===== config.mk =====
export PLATFORM = asap7
export DESIGN_NAME = neopixel_pattern_sequencer_flat
export DESIGN_NICKNAME = d
export VERILOG_FILES = /design/src/rtl/neopixel_pattern_sequencer_pkg.sv /design/src/rtl/neopixel_pattern_sequencer_if.sv /design/src/rtl/neopixel_pattern_sequencer_frame_timer.sv /design/src/rtl/neopixel_pattern_sequencer.sv /design/src/flat_wrapper.sv
export SDC_FILE = /design/constraint.sdc
export NUM_CORES = 1
export LEC_CHECK = 0
export CAP_MARGIN = 10
export CELL_PAD_IN_SITES_DETAIL_PLACEMENT = 1
export CELL_PAD_IN_SITES_GLOBAL_PLACEMENT = 1
export CORE_MARGIN = 2
export CORE_UTILIZATION = 55
export CORNER = BC
export DETAILED_ROUTE_END_ITERATION = 8
export DONT_BUFFER_PORTS = 1
export GPL_TIMING_DRIVEN = 0
export PLACE_DENSITY = 0.95
export SLEW_MARGIN = 15
export SYNTH_ARGS = -nofsm -noshare
export SYNTH_HDL_FRONTEND = slang
export SYNTH_SLANG_ARGS = --single-unit

===== constraint.sdc =====
# times in ps, capacitances in fF
create_clock -name clock -period 760 [get_ports clock]
set_clock_uncertainty 15 [all_clocks]
set_input_delay 38 -clock clock [delete_from_list [all_inputs] [get_ports clock]]
set_output_delay 38 -clock clock [all_outputs]
set_load 1 [all_outputs]

===== src/rtl/neopixel_pattern_sequencer_pkg.sv =====
// Shared definitions for the neopixel pattern sequencer: pattern modes,
// GRB pixel word layout and sequencer FSM states.
package neopixel_pkg;

    // Pattern mode encodings
    localparam logic [1:0] MODE_OFF   = 2'd0;
    localparam logic [1:0] MODE_SOLID = 2'd1;
    localparam logic [1:0] MODE_CHASE = 2'd2;
    localparam logic [1:0] MODE_WIPE  = 2'd3;

    // Colour word layout {G, R, B}
    localparam int unsigned PIX_G_MSB = 23;
    localparam int unsigned PIX_G_LSB = 16;
    localparam int unsigned PIX_R_MSB = 15;
    localparam int unsigned PIX_R_LSB = 8;
    localparam int unsigned PIX_B_MSB = 7;
    localparam int unsigned PIX_B_LSB = 0;

    // Sequencer FSM states
    typedef enum logic [1:0] {
        StIdle  = 2'd0,
        StWrite = 2'd1,
        StDone  = 2'd2
    } state_e;

endpackage


===== src/rtl/neopixel_pattern_sequencer_if.sv =====
// Control-write port of the neopixel driver: the sequencer is the master,
// the driver is the slave and back-pressures through ready.
interface neopixel_ctrl_if;

    logic        write_en;
    logic [31:0] address;
    logic [31:0] write_data;
    logic        ready;

    modport master (
        output write_en,
        output address,
        output write_data,
        input  ready
    );

    modport slave (
        input  write_en,
        input  address,
        input  write_data,
        output ready
    );

endinterface


===== src/rtl/neopixel_pattern_sequencer_frame_timer.sv =====
// Frame rate timer: free-running tick counter, single-deep pending request
// and a one-cycle overrun pulse for every tick lost while a request waits.
module neopixel_frame_timer #(
    parameter logic [31:0] C_RATE = 32'd33000000
) (
    input  logic clock,
    input  logic reset,
    input  logic i_enable,
    input  logic i_start,
    output logic o_pending,
    output logic o_overrun
);

    logic [31:0] r_count;
    logic        r_pending;
    logic        r_overrun;
    logic        w_tick;

    assign w_tick    = i_enable && (r_count == (C_RATE - 32'd1));
    assign o_pending = r_pending;
    assign o_overrun = r_overrun;

    // Tick counter, pending flag and overrun pulse
    always_ff @(posedge clock or posedge reset) begin
        if (reset) begin
            r_count   <= 32'd0;
            r_pending <= 1'b0;
            r_overrun <= 1'b0;
        end else if (!i_enable) begin
            r_count   <= 32'd0;
            r_pending <= 1'b0;
            r_overrun <= 1'b0;
        end else begin
            r_count   <= w_tick ? 32'd0 : r_count + 32'd1;
            // A tick landing on the start cycle re-arms pending rather than being lost
            r_overrun <= w_tick && r_pending && !i_start;
            if (w_tick) begin
                r_pending <= 1'b1;
            end else if (i_start) begin
                r_pending <= 1'b0;
            end
        end
    end

endmodule


===== src/rtl/neopixel_pattern_sequencer.sv =====
// Autonomous frame sequencer: on every pending frame request it streams
// C_PIXELS pattern words into the neopixel driver control port.
module neopixel_pattern_sequencer
    import neopixel_pkg::*;
#(
    parameter int unsigned  C_PIXELS = 12,
    parameter logic [31:0]  C_RATE   = 32'd33000000,
    localparam int unsigned C_HW     = $clog2(C_PIXELS)
) (
    input  logic              clock,
    input  logic              reset,
    input  logic              enable,
    input  logic [1:0]        mode,
    input  logic [23:0]       color,
    neopixel_ctrl_if.master   bus,
    output logic              frame_done,
    output logic              overrun,
    output logic [C_HW-1:0]   head
);

    localparam logic [C_HW-1:0] C_LAST = C_HW'(C_PIXELS - 1);

    state_e          r_state;
    logic [C_HW-1:0] r_p;
    logic [C_HW-1:0] r_head;
    logic [1:0]      r_mode;
    logic [23:0]     r_color;
    logic            r_wen;
    logic [31:0]     r_addr;
    logic [31:0]     r_data;
    logic            r_done;

    logic            w_pending;
    logic            w_start;
    logic            w_accept;
    logic [C_HW-1:0] w_p_next;

    // Pixel word for position p given the frame's mode, colour and head
    function automatic logic [31:0] f_pattern(
        input logic [1:0]      f_mode,
        input logic [23:0]     f_color,
        input logic [C_HW-1:0] f_p,
        input logic [C_HW-1:0] f_head
    );
        logic lit;
        lit = 1'b0;
        case (f_mode)
            MODE_OFF:   lit = 1'b0;
            MODE_SOLID: lit = 1'b1;
            MODE_CHASE: lit = (f_p == f_head);
            MODE_WIPE:  lit = (f_p <= f_head);
            default:    lit = 1'b0;
        endcase
        return lit ? {8'h00, f_color[PIX_G_MSB:PIX_G_LSB], f_color[PIX_R_MSB:PIX_R_LSB],
                      f_color[PIX_B_MSB:PIX_B_LSB]}
                   : 32'h0;
    endfunction

    assign w_start  = (r_state == StIdle) && w_pending && enable;
    assign w_accept = r_wen && bus.ready;
    assign w_p_next = r_p + 1'b1;

    neopixel_frame_timer #(
        .C_RATE (C_RATE)
    ) u_timer (
        .clock     (clock),
        .reset     (reset),
        .i_enable  (enable),
        .i_start   (w_start),
        .o_pending (w_pending),
        .o_overrun (overrun)
    );

    // Frame FSM with registered write port, frame_done and head
    always_ff @(posedge clock or posedge reset) begin
        if (reset) begin
            r_state <= StIdle;
            r_p     <= '0;
            r_head  <= '0;
            r_mode  <= MODE_OFF;
            r_color <= 24'h0;
            r_wen   <= 1'b0;
            r_addr  <= 32'h0;
            r_data  <= 32'h0;
            r_done  <= 1'b0;
        end else begin
            r_done <= 1'b0;
            unique case (r_state)
                StIdle: begin
                    if (w_start) begin
                        // Shadow mode/colour so mid-frame changes wait for the next frame
                        r_mode  <= mode;
                        r_color <= color;
                        r_p     <= '0;
                        r_wen   <= 1'b1;
                        r_addr  <= 32'h0;
                        r_data  <= f_pattern(mode, color, '0, r_head);
                        r_state <= StWrite;
                    end
                end
                StWrite: begin
                    if (w_accept) begin
                        if (r_p == C_LAST) begin
                            r_wen   <= 1'b0;
                            r_done  <= 1'b1;
                            r_state <= StDone;
                        end else begin
                            r_p    <= w_p_next;
                            r_addr <= 32'(w_p_next);
                            r_data <= f_pattern(r_mode, r_color, w_p_next, r_head);
                        end
                    end
                end
                StDone: begin
                    r_head  <= (r_head == C_LAST) ? '0 : r_head + 1'b1;
                    r_state <= StIdle;
                end
                default: r_state <= StIdle;
            endcase
        end
    end

    assign bus.write_en   = r_wen;
    assign bus.address    = r_addr;
    assign bus.write_data = r_data;
    assign frame_done     = r_done;
    assign head           = r_head;

endmodule


===== src/flat_wrapper.sv =====
// flat-port wrapper written by rule: the top's interface ports become plain ports
module neopixel_pattern_sequencer_flat import neopixel_pkg::*;
#(
    parameter int unsigned  C_PIXELS = 12,
    parameter logic [31:0]  C_RATE   = 32'd33000000,
    localparam int unsigned C_HW     = $clog2(C_PIXELS)
)
  (clock, reset, enable, mode, color, frame_done, overrun, head, bus_write_en, bus_address, bus_write_data, bus_ready);
  neopixel_ctrl_if bus_i ();
  input  logic clock;
  input  logic reset;
  input  logic enable;
  input  logic [1:0] mode;
  input  logic [23:0] color;
  output logic frame_done;
  output logic overrun;
  output logic [C_HW-1:0] head;
  output wire logic [$bits(bus_i.write_en)-1:0] bus_write_en;
  output wire logic [$bits(bus_i.address)-1:0] bus_address;
  output wire logic [$bits(bus_i.write_data)-1:0] bus_write_data;
  input wire logic [$bits(bus_i.ready)-1:0] bus_ready;
  assign bus_write_en = bus_i.write_en;
  assign bus_address = bus_i.address;
  assign bus_write_data = bus_i.write_data;
  assign bus_i.ready = bus_ready;
  neopixel_pattern_sequencer #(.C_PIXELS(C_PIXELS), .C_RATE(C_RATE)) u_core (.clock(clock), .reset(reset), .enable(enable), .mode(mode), .color(color), .bus(bus_i), .frame_done(frame_done), .overrun(overrun), .head(head));
endmodule

==> results of run 1 <==
## routing by layer
metal,track usage,part of all wire
M5,0.02754,0.035
M2,0.2027,0.30
M6,0,0
M7,0,0
M3,0.2347,0.53
M4,0.04179,0.13
## path summary, 6_finish.rpt
kind,from,endpoint,cells past startpoint
worst max-delay path,u_core.u_timer.r_count[0],u_core.u_timer.r_count[21],9
worst min-delay path,enable,u_core.u_timer.r_count[25],4
worst max register to register,u_core.u_timer.r_count[0],u_core.u_timer.r_count[21],9
worst min register to register,u_core.u_timer.r_count[25],u_core.u_timer.r_count[25],1
max in group asynchronous,reset,u_core.u_timer.r_count[26],5
min in group asynchronous,reset,u_core.u_timer.r_count[29],4
## layout make-up
| type | count | area, um2 | area share |
|---|---|---|---|
| sequential | 96 | 36.39 | 0.4136 |
| multi-input combinational | 282 | 28.71 | 0.3263 |
| buffer | 60 | 4.461 | 0.05070 |
| tie | 132 | 5.774 | 0.06562 |
| clock buffer | 12 | 1.400 | 0.01591 |
| timing repair buffer | 84 | 6.371 | 0.07241 |
| clock inverter | 4 | 0.3208 | 0.003645 |
| tap | 82 | 2.391 | 0.02717 |
| inverter | 49 | 2.172 | 0.02469 |
## per-stage QoR
step | instance area [um2] | utilization | hold slack (ps)
CTS | 87.99 | 0.7009 | 3.790
global route | 87.99 | 0.7009 | 5.412
finish | 87.99 | 0.7009 | 6.730
floorplan | 77.48 | - | 24.68
detailed placement | 80.22 | 0.6390 | 27.27
global placement | 79.87 | 0.6362 | 26.57
## sequential cells by signal, summed over array words and instances, names as in the netlist, 2 cells and up
signal / flops
u_core.u_timer.r_count: 32
u_core.bus.write_data: 24
u_core.r_color: 24
u_core.head: 4
u_core.r_p: 4
u_core.r_mode: 2
u_core.r_state: 2
## tightest hold or removal path: stages
cell and delay (ps):
BUFx2 16, NAND2x1 11, BUFx2 14, AOI21x1 5
## logic make-up (layout without fill, tap and decap cells)
family | count (synthesis) | after routing | synth area share
xor+xnor | 13 | 13 | 0.02904
buf+inv | 109 | 209 | 0.09200
flops | 96 | 96 | 0.5069
other cells | 2 | 132 | 0.001219
simple gates | 159 | 159 | 0.2029
compound gates | 110 | 110 | 0.1680
## what timing repair did
| action | 4_1_cts | 5_1_grt |
|---|---|---|
| hold endpoints to repair | 125 | 0 |
| setup buffers | 0 | 0 |
| endpoints found under the setup margin | 0 | 0 |
| resized for setup | 0 | 0 |
| hold buffers | 83 | 0 |
## power breakdown
part | internal, mW | switching [mW] | leakage (nW) | total [mW]
logic | 0.0158 | 0.0191 | 32.2 | 0.0349
clock network | 0.0480 | 0.0682 | 1.34 | 0.116
registers | 0.122 | 0.00322 | 10.2 | 0.125
## cells in the final DEF (no fill, tap or decap), drive strengths merged, types with 19 or more instances in the layout
| cell | instances |
|---|---|
| AND3 | 22 |
| NOR2 | 31 |
| NAND2 | 40 |
| DFFASRHQN | 96 |
| AO21 | 29 |
| AND2 | 19 |
| OA21 | 32 |
| BUF | 156 |
| TIELO | 36 |
| INV | 53 |
| TIEHI | 96 |
| AO22 | 27 |
==> reports/metrics.csv, run 1 <==
metric;value;unit
dp_hpwl;1.262;mm
min_path_type;in -> reg;
maxCapViolations;0;
via_per_inst;7.124;
area_delta_synth_final;22.56;%
io_buffers;0;
hold_viol_final;0;
dieHeight;15.43;um
drtPass1Iterations;4;
synth_ff_type;DFFASRHQNx1;
start_util;0.5719;
yosys-top-cells-count;DFFASRHQNx1 (96), BUFx2 (58), INVx1 (49);
critPathTopFamily;simple AND/OR/NAND/NOR gates;
ctsLongestPathBuffers;2;
pre_cts_slack;441.7;ps
timing.critical_path.buf_inv;2;
async_flop_share;1.000;
ys_ff_latch;96;
fillers;997;
cts_tree;built;
drt_drc_violations_left;0;
worst_slew_pin_slew;106.3;ps
dp_cells;702;
synth.cell_area;71.79;um2
finalMaxSlewViolations;0;
cellPowerDensity;3137;nW/um2
critPathMostFrequentCell;OR5x1;
die_w;15.43;um
antenna_left;0;
nets;744;
synth_top_area_frac;0.5069;
numCtsBuffers;9;
fin_ws;427.3;ps
drt_iter0_markers;185;
cp.arrival;355;ps
worstPathMaxFanout;8;
grt_overflow;0;
relSlewSlack;0.6678;
final.min_clock_period;332.7;ps
core_area;125.5;um2
m2Wirelength;632;um
synth_largest_area_cell;DFFASRHQNx1;
ys_warn_count;1;
grt_pass1_wl;3.176;mm
gp_congestion;0.5459;
crit_type;reg -> reg;
rsz0062_at_grt;no;
ir_worst_vdd;1371;uV
routed_wl;2.096;mm
crit_path_start_kind;flip-flop;
crit_chain;OR5x1, OR5x1, BUFx3, OR4x1, BUFx6f, OR3x2, OR2x2, XOR2x2, AND2x2;
critPathMaxStageDelay;58;ps
fmax;3006;MHz
synth.most_common_cell;DFFASRHQNx1;
h-tree-depth;3;
period_share;0.4377;
io_pins;101;
p_leak;43.80;nW
diodes;0;
dieArea;237.9;um2
finalPower;0.2760;mW
rrSetupSlack;427;ps
grt_use_total;0.1046;
rows;41;
avgSynthCellArea;0.1468;um2
routedWlPerCell;2.617;um
setup_tns;0;ps
synthCells;489;
stdcell_count;801;
grt_max_degree;49;
crit_slowest_cell;DFFASRHQNx1;
synthTopCellsByArea;DFFASRHQNx1 (51%), BUFx2 (5.9%), AO22x1 (4.9%);
grt_pass1_vias;5337;
vias;5706;
required;782;ps
drive_gt1_frac;0.3408;
ys_seq_area_frac;0.5069;
cts_sinks;96;
dr_wl_m3;1.121;mm
root_buffer;BUFx4;
status;complete, no violations;
critPathCaptureType;flip-flop;
clk_pin_slew;20;ps
clkLatencyLatePin;51;ps
ys_types;32;
dr_wl_m4;269;um
setup_viol;0;
Note: power is estimated with default switching activity, not from simulation.
==> run 2, diff against run 1 <==
--- a/config.mk
+++ b/config.mk
@@ -9,12 +9,12 @@
 export CELL_PAD_IN_SITES_DETAIL_PLACEMENT = 1
 export CELL_PAD_IN_SITES_GLOBAL_PLACEMENT = 1
 export CORE_MARGIN = 2
-export CORE_UTILIZATION = 55
+export CORE_UTILIZATION = 46
 export CORNER = BC
 export DETAILED_ROUTE_END_ITERATION = 8
 export DONT_BUFFER_PORTS = 1
 export GPL_TIMING_DRIVEN = 0
-export PLACE_DENSITY = 0.95
+export PLACE_DENSITY = 0.87
 export SLEW_MARGIN = 15
 export SYNTH_ARGS = -nofsm -noshare
 export SYNTH_HDL_FRONTEND = slang
==> constraint.sdc (replaced) <==
# times in ps, capacitances in fF
create_clock -name clock -period 300 [get_ports clock]
set_clock_uncertainty 15 [all_clocks]
set_input_delay 15 -clock clock [delete_from_list [all_inputs] [get_ports clock]]
set_output_delay 15 -clock clock [all_outputs]
set_load 1 [all_outputs]
==> run 2 against run 1 <==
  * Sequential power rose to 2.5 times the previous value
  * Count of clock-buffer cells in the layout fell by 1
  * Via count rose by 3.7%
  * Flip-flop and latch count did not move
  * Sequential share of layout area fell by 3.2 points
  * Core utilization fell by 6.9 points
  * Final cell count rose by 13%
  * Global-route usage fell by 1.1 points
  * Largest power group unchanged
  * Highest routed layer unchanged
==> reports/metrics.csv, run 2 (synthesized netlist as in run 1, its figures left out) <==
metric;value;unit;change
status;complete, no violations;;
diodes;0;;unchanged
area_delta_synth_final;32.80;%;
cellPowerDensity;7441;nW/um2;+140%
fin_area;95.34;um2;+8.4%
setup_tns;0;ps;unchanged
drive_gt1_frac;0.4170;;+0.07622
critPathTopFamily;simple AND/OR/NAND/NOR gates;;
clk_pin_slew;21;ps;about the same
hold_slack;1.369;ps;-5.360 ps
grt_pass1_wl;3.194;mm;+0.57%
crit_type;reg -> reg;;
cts_sinks;96;;unchanged
drtPass1Iterations;4;;unchanged
critPathMaxStageDelay;46;ps;-12 ps
dieArea;272.0;um2;+14%
gp_congestion;0.5706;;+4.5%
crit_path_start_kind;flip-flop;;
ctsLongestPathBuffers;2;;unchanged
hold_viol_final;0;;unchanged
switching_share;0.3437;;+0.01594
root_buffer;BUFx4;;
antenna_left;0;;unchanged
io_pins;101;;unchanged
dieHeight;16.49;um;+6.9%
fmax;3397;MHz;+13%
postPlaceCellArea;80.45;um2;+0.29%
dr_wl_m4;266;um;-1.1%
routedWlPerCell;2.445;um;-6.6%
grt_overflow;0;;unchanged
fillers;1188;;+19%
nets;838;;+13%
cp.arrival;316;ps;-38 ps
core_area;150.9;um2;+20%
p_switching;0.2438;mW;+170%
setup_viol;0;;unchanged
clkLatencyLatePin;52;ps;about the same
pwr-share-comb;0.152;;+0.026
worstPathMaxFanout;7;;-1
drt_iter0_markers;152;;-18%
via_per_inst;6.553;;-8.0%
critPathCaptureType;flip-flop;;
final.min_clock_period;294.3;ps;-38.34 ps
mostFrequentLayoutCells;BUFx2 (227), DFFASRHQNx1 (96), TIEHIx1 (96);;
p_leak;49.48;nW;+13%
grt_max_degree;53;;+8.2%
vias;5917;;+3.7%
drt_drc_violations_left;0;;unchanged
ir_worst_vdd;2464;uV;+80%
numCtsBuffers;9;;unchanged
grt_pass1_vias;5688;;+6.6%
crit_chain;OR5x1, OR5x1, BUFx3, OR4x1, BUFx6f, OR3x2, OR2x2, XOR2x2, AND2x2;;
p_seq_frac;0.444;;-0.009
m2Wirelength;662;um;+4.7%
routed_wl;2.208;mm;+5.3%
io_buffers;0;;unchanged
relSlewSlack;0.4887;;-0.1792
period_share;0.9812;;+0.5434
worst_slew_pin_slew;163.6;ps;+57.34 ps
grt_use_total;0.09348;;-0.01116
dp_hpwl;1.216;mm;-3.7%
cts_tree;built;;
h-tree-depth;3;;unchanged
required;322;ps;-460 ps
finalMaxSlewViolations;0;;unchanged
p_clk_frac;0.403;;-0.018
internal_power;0.4656;mW;+150%
critPathMostFrequentCell;OR5x1;;
start_util;0.4757;;-0.09614
final_common_cell;BUFx2;;
min_path_type;in -> reg;;
timing.critical_path.buf_inv;2;;unchanged
crit_slowest_cell;DFFASRHQNx1;;
top_register;u_core.u_timer.r_count;;
largest_reg_flops;32;;unchanged
dr_wl_m3;1.190;mm;+6.2%
maxCapViolations;0;;unchanged
rows;45;;+9.8%
die_w;16.49;um;+6.9%
run 2: layout make-up:
type,count,area [um2],area share
Sequential cell,96,36.39,0.3817
Multi-Input combinational cell,282,28.71,0.3011
Timing Repair Buffer,178,13.36,0.1401
Tie cell,132,5.774,0.06056
Buffer,60,4.461,0.04680
Tap cell,90,2.624,0.02753
Inverter,49,2.172,0.02279
Clock buffer,11,1.166,0.01223
Clock inverter,5,0.6853,0.007188
run 2: per-layer routing:
metal  vias up  global-route usage  share of wire
M5           0             0.02731          0.040
M4          74             0.03391           0.12
M3         491              0.2093           0.54
M6           0                   0              0
M7           -                   0              0
M2        3253              0.1815           0.30
M1        2099                   -              -
run 2: final timing paths:
kind / startpoint / end / slack, ps / cells past startpoint
max reg2reg: u_core.u_timer.r_count[3] / u_core.u_timer.r_count[21] / 6 / 9
min in group asynchronous: reset / u_core.r_color[6] / 7 / 7
max: u_core.u_timer.r_count[3] / u_core.u_timer.r_count[21] / 6 / 9
max in group asynchronous: reset / u_core.u_timer.r_count[9] / 202 / 6
min: color[5] / u_core.r_color[5] / 1 / 5
min reg2reg: u_core.bus.write_en / u_core.bus.write_en / 27 / 1
run 2: worst register-to-register path, stage by stage, from the launching register on:
cell and delay, ps:
DFFASRHQNx1 46, OR5x1 37, OR5x1 28, BUFx3 18, OR4x1 30, BUFx6f 17
OR3x2 31, OR2x2 22, XOR2x2 25, AND2x2 14
run 2: per-stage QoR:
step / std cells / total power [mW] / utilization / worst slack [ps]
floorplan: 619 / 0.3770 / - / -1.352
global placement: 709 / 0.3807 / 0.5308 / -9.929
detailed placement: 710 / 0.3820 / 0.5331 / -14.17
CTS: 879 / 0.6911 / 0.6199 / 1.131
global route: 903 / 0.7304 / 0.6318 / -1.633
finish: 903 / 0.7095 / 0.6318 / 5.652
run 2: repair_timing:
action	CTS	global route
hold buffers	147	21
setup buffers	6	3
endpoints found under the hold margin	147	21
pin swaps	1	1
endpoints found under the setup margin	6	3
gates resized for setup	0	0
run 2: power groups by stage:
stage | registers (mW) | logic [mW] | clock network, mW
final | 0.315 | 0.108 | 0.286
after floorplan | 0.326 | 0.0510 | 0
after detailed placement | 0.326 | 0.0565 | 0
after global placement | 0.327 | 0.0539 | 0
after global routing | 0.316 | 0.113 | 0.302
after CTS | 0.315 | 0.0947 | 0.282
==> run 3, diff against run 2 <==
--- a/config.mk
+++ b/config.mk
@@ -15,6 +15,7 @@
 export DONT_BUFFER_PORTS = 1
 export GPL_TIMING_DRIVEN = 0
 export PLACE_DENSITY = 0.87
+export RECOVER_POWER = 50
 export SLEW_MARGIN = 15
 export SYNTH_ARGS = -nofsm -noshare
 export SYNTH_HDL_FRONTEND = slang
==> run 3 against run 2 <==
  * Global-route usage did not move
  * Die area did not move
  * Register-to-register slack barely moved
  * Core utilization down 0.19 points
  * Highest routed layer unchanged
==> reports/metrics.csv, run 3 (synthesized netlist as in run 1, its figures left out) <==
metric;value;unit;change
cts_tree;built;;
p_leak;49.14;nW;-0.69%
mostFrequentLayoutCells;BUFx2 (229), DFFASRHQNx1 (96), TIEHIx1 (96);;
cp.arrival;317;ps;about the same
status;complete, no violations;;
grt_max_degree;53;;unchanged
fmax;3398;MHz;about the same
min_path_type;in -> reg;;
numCtsBuffers;9;;unchanged
pre_cts_slack;-14.17;ps;unchanged
drive_gt1_frac;0.4157;;-0.001230
grt_overflow;0;;unchanged
routedWlPerCell;2.450;um;+0.18%
relSlewSlack;0.4013;;-0.08739
antenna_left;0;;unchanged
critPathTopFamily;simple AND/OR/NAND/NOR gates;;
rows;45;;unchanged
final_common_cell;BUFx2;;
core_area;150.9;um2;unchanged
root_buffer;BUFx4;;
internal_power;0.4642;mW;-0.29%
switching_share;0.3439;;about the same
routed_wl;2.212;mm;+0.18%
cts_resized;0;;unchanged
dp_cells;710;;unchanged
dr_wl_m3;1.188;mm;-0.17%
worstPathMaxFanout;7;;unchanged
vias;5955;;+0.64%
diodes;0;;unchanged
crit_chain;OR5x1, OR5x1, BUFx3, OR4x1, BUFx6f, OR3x2, OR2x2, XOR2x2, AND2x2;;
ir_worst_vdd;2466;uV;about the same
drtPass1Iterations;4;;unchanged
timing.critical_path.buf_inv;2;;unchanged
top_register;u_core.u_timer.r_count;;
finalMaxSlewViolations;0;;unchanged
h-tree-depth;3;;unchanged
dr_wl_m4;276;um;+3.8%
p_clk_frac;0.404;;about the same
start_util;0.4757;;unchanged
crit_path_start_kind;flip-flop;;
die_w;16.49;um;unchanged
required;322;ps;about the same
drt_iter0_markers;118;;-22%
maxCapViolations;0;;unchanged
critPathMostFrequentCell;OR5x1;;
io_buffers;0;;unchanged
cellPowerDensity;7444;nW/um2;about the same
worst_slew_pin_slew;191.6;ps;+27.96 ps
dp_hpwl;1.216;mm;unchanged
fillers;1191;;+0.25%
grt_pass1_wl;3.194;mm;unchanged
dieHeight;16.49;um;unchanged
grt_use_total;0.09348;;unchanged
drt_drc_violations_left;0;;unchanged
p_switching;0.2433;mW;-0.21%
io_pins;101;;unchanged
fin_ws;5.722;ps;+0.06970 ps
critPathMaxStageDelay;46;ps;about the same
crit_type;reg -> reg;;
grt_pass1_vias;5688;;unchanged
setup_viol;0;;unchanged
clk_pin_slew;22;ps;about the same
dieArea;272.0;um2;unchanged
via_per_inst;6.595;;+0.64%
crit_slowest_cell;DFFASRHQNx1;;
critPathCaptureType;flip-flop;;
stdcell_count;903;;unchanged
p_seq_frac;0.446;;+0.002
nets;838;;unchanged
m2Wirelength;655;um;-1.1%
clkLatencyLatePin;52;ps;about the same
largest_reg_flops;32;;unchanged
period_share;0.9809;;about the same
area_delta_synth_final;32.39;%;
hold_viol_final;0;;unchanged
pwr-share-comb;0.150;;-0.002
cts_sinks;96;;unchanged
ctsLongestPathBuffers;2;;unchanged
final.min_clock_period;294.3;ps;-0.06970 ps
gp_congestion;0.5706;;unchanged
run 3: worst paths after layout:
path                                      startpoint                          to  slack (ps)  depth (start not counted)
max in group asynchronous                      reset          u_core.r_color[20]         181                          7
hold / removal                              color[5]           u_core.r_color[5]           1                          5
setup reg to reg           u_core.u_timer.r_count[3]  u_core.u_timer.r_count[21]           6                          9
min in group asynchronous                      reset    u_core.bus.write_data[4]          24                          6
hold reg to reg                  u_core.bus.write_en         u_core.bus.write_en          27                          1
setup / recovery           u_core.u_timer.r_count[3]  u_core.u_timer.r_count[21]           6                          9
run 3: layout make-up:
class	count	area (um2)	share of cell area
tap	90	2.624	0.02761
inverter	49	2.143	0.02255
multi-input combinational	282	28.71	0.3020
sequential	96	36.39	0.3829
clock inverter	5	0.6853	0.007210
clock buffer	11	1.166	0.01227
buffer	60	4.461	0.04694
timing repair buffer	178	13.09	0.1378
tie	132	5.774	0.06075
run 3: timing repair:
item / 4_1_cts / 5_1_grt
hold buffers: 147 / 21
hold endpoints to repair: 147 / 21
setup endpoints to repair: 6 / 3
setup buffers: 6 / 3
pin swaps: 1 / 1
run 3: power by group through the flow:
| stage | Sequential (mW) | Clock, mW | Combinational [mW] |
|---|---|---|---|
| 6_report | 0.315 | 0.286 | 0.106 |
| 5_1_grt | 0.316 | 0.302 | 0.111 |
| 4_1_cts | 0.315 | 0.282 | 0.0947 |
| 3_5_place_dp | 0.326 | 0 | 0.0565 |
| 3_3_place_gp | 0.327 | 0 | 0.0539 |
| 2_1_floorplan | 0.326 | 0 | 0.0510 |
run 3: through the flow:
step,hold WS (ps),setup TNS [ps],util,total power [mW],instance area (um2)
after CTS,-3.484,0,0.6199,0.6911,93.55
after global placement,3.664,-31.51,0.5308,0.3807,80.10
after global routing,0.05298,-1.629,0.6299,0.7288,95.05
final,1.044,0,0.6299,0.7076,95.05
after floorplan,2.353,-1.352,-,0.3770,77.48
after detailed placement,3.983,-58.34,0.5331,0.3820,80.45
run 3: per-layer routing:
| layer | vias up | share of wire | track usage |
|---|---|---|---|
| M7 | - | 0 | 0 |
| M6 | 0 | 0 | 0 |
| M5 | 0 | 0.041 | 0.02731 |
| M4 | 77 | 0.12 | 0.03391 |
| M3 | 509 | 0.54 | 0.2093 |
| M2 | 3270 | 0.30 | 0.1815 |
| M1 | 2099 | - | - |
run 3: tightest hold or removal path, delay by kind of cell:
family	cells	cell delay, ps
buf+inv	4	48
compound gates	1	16
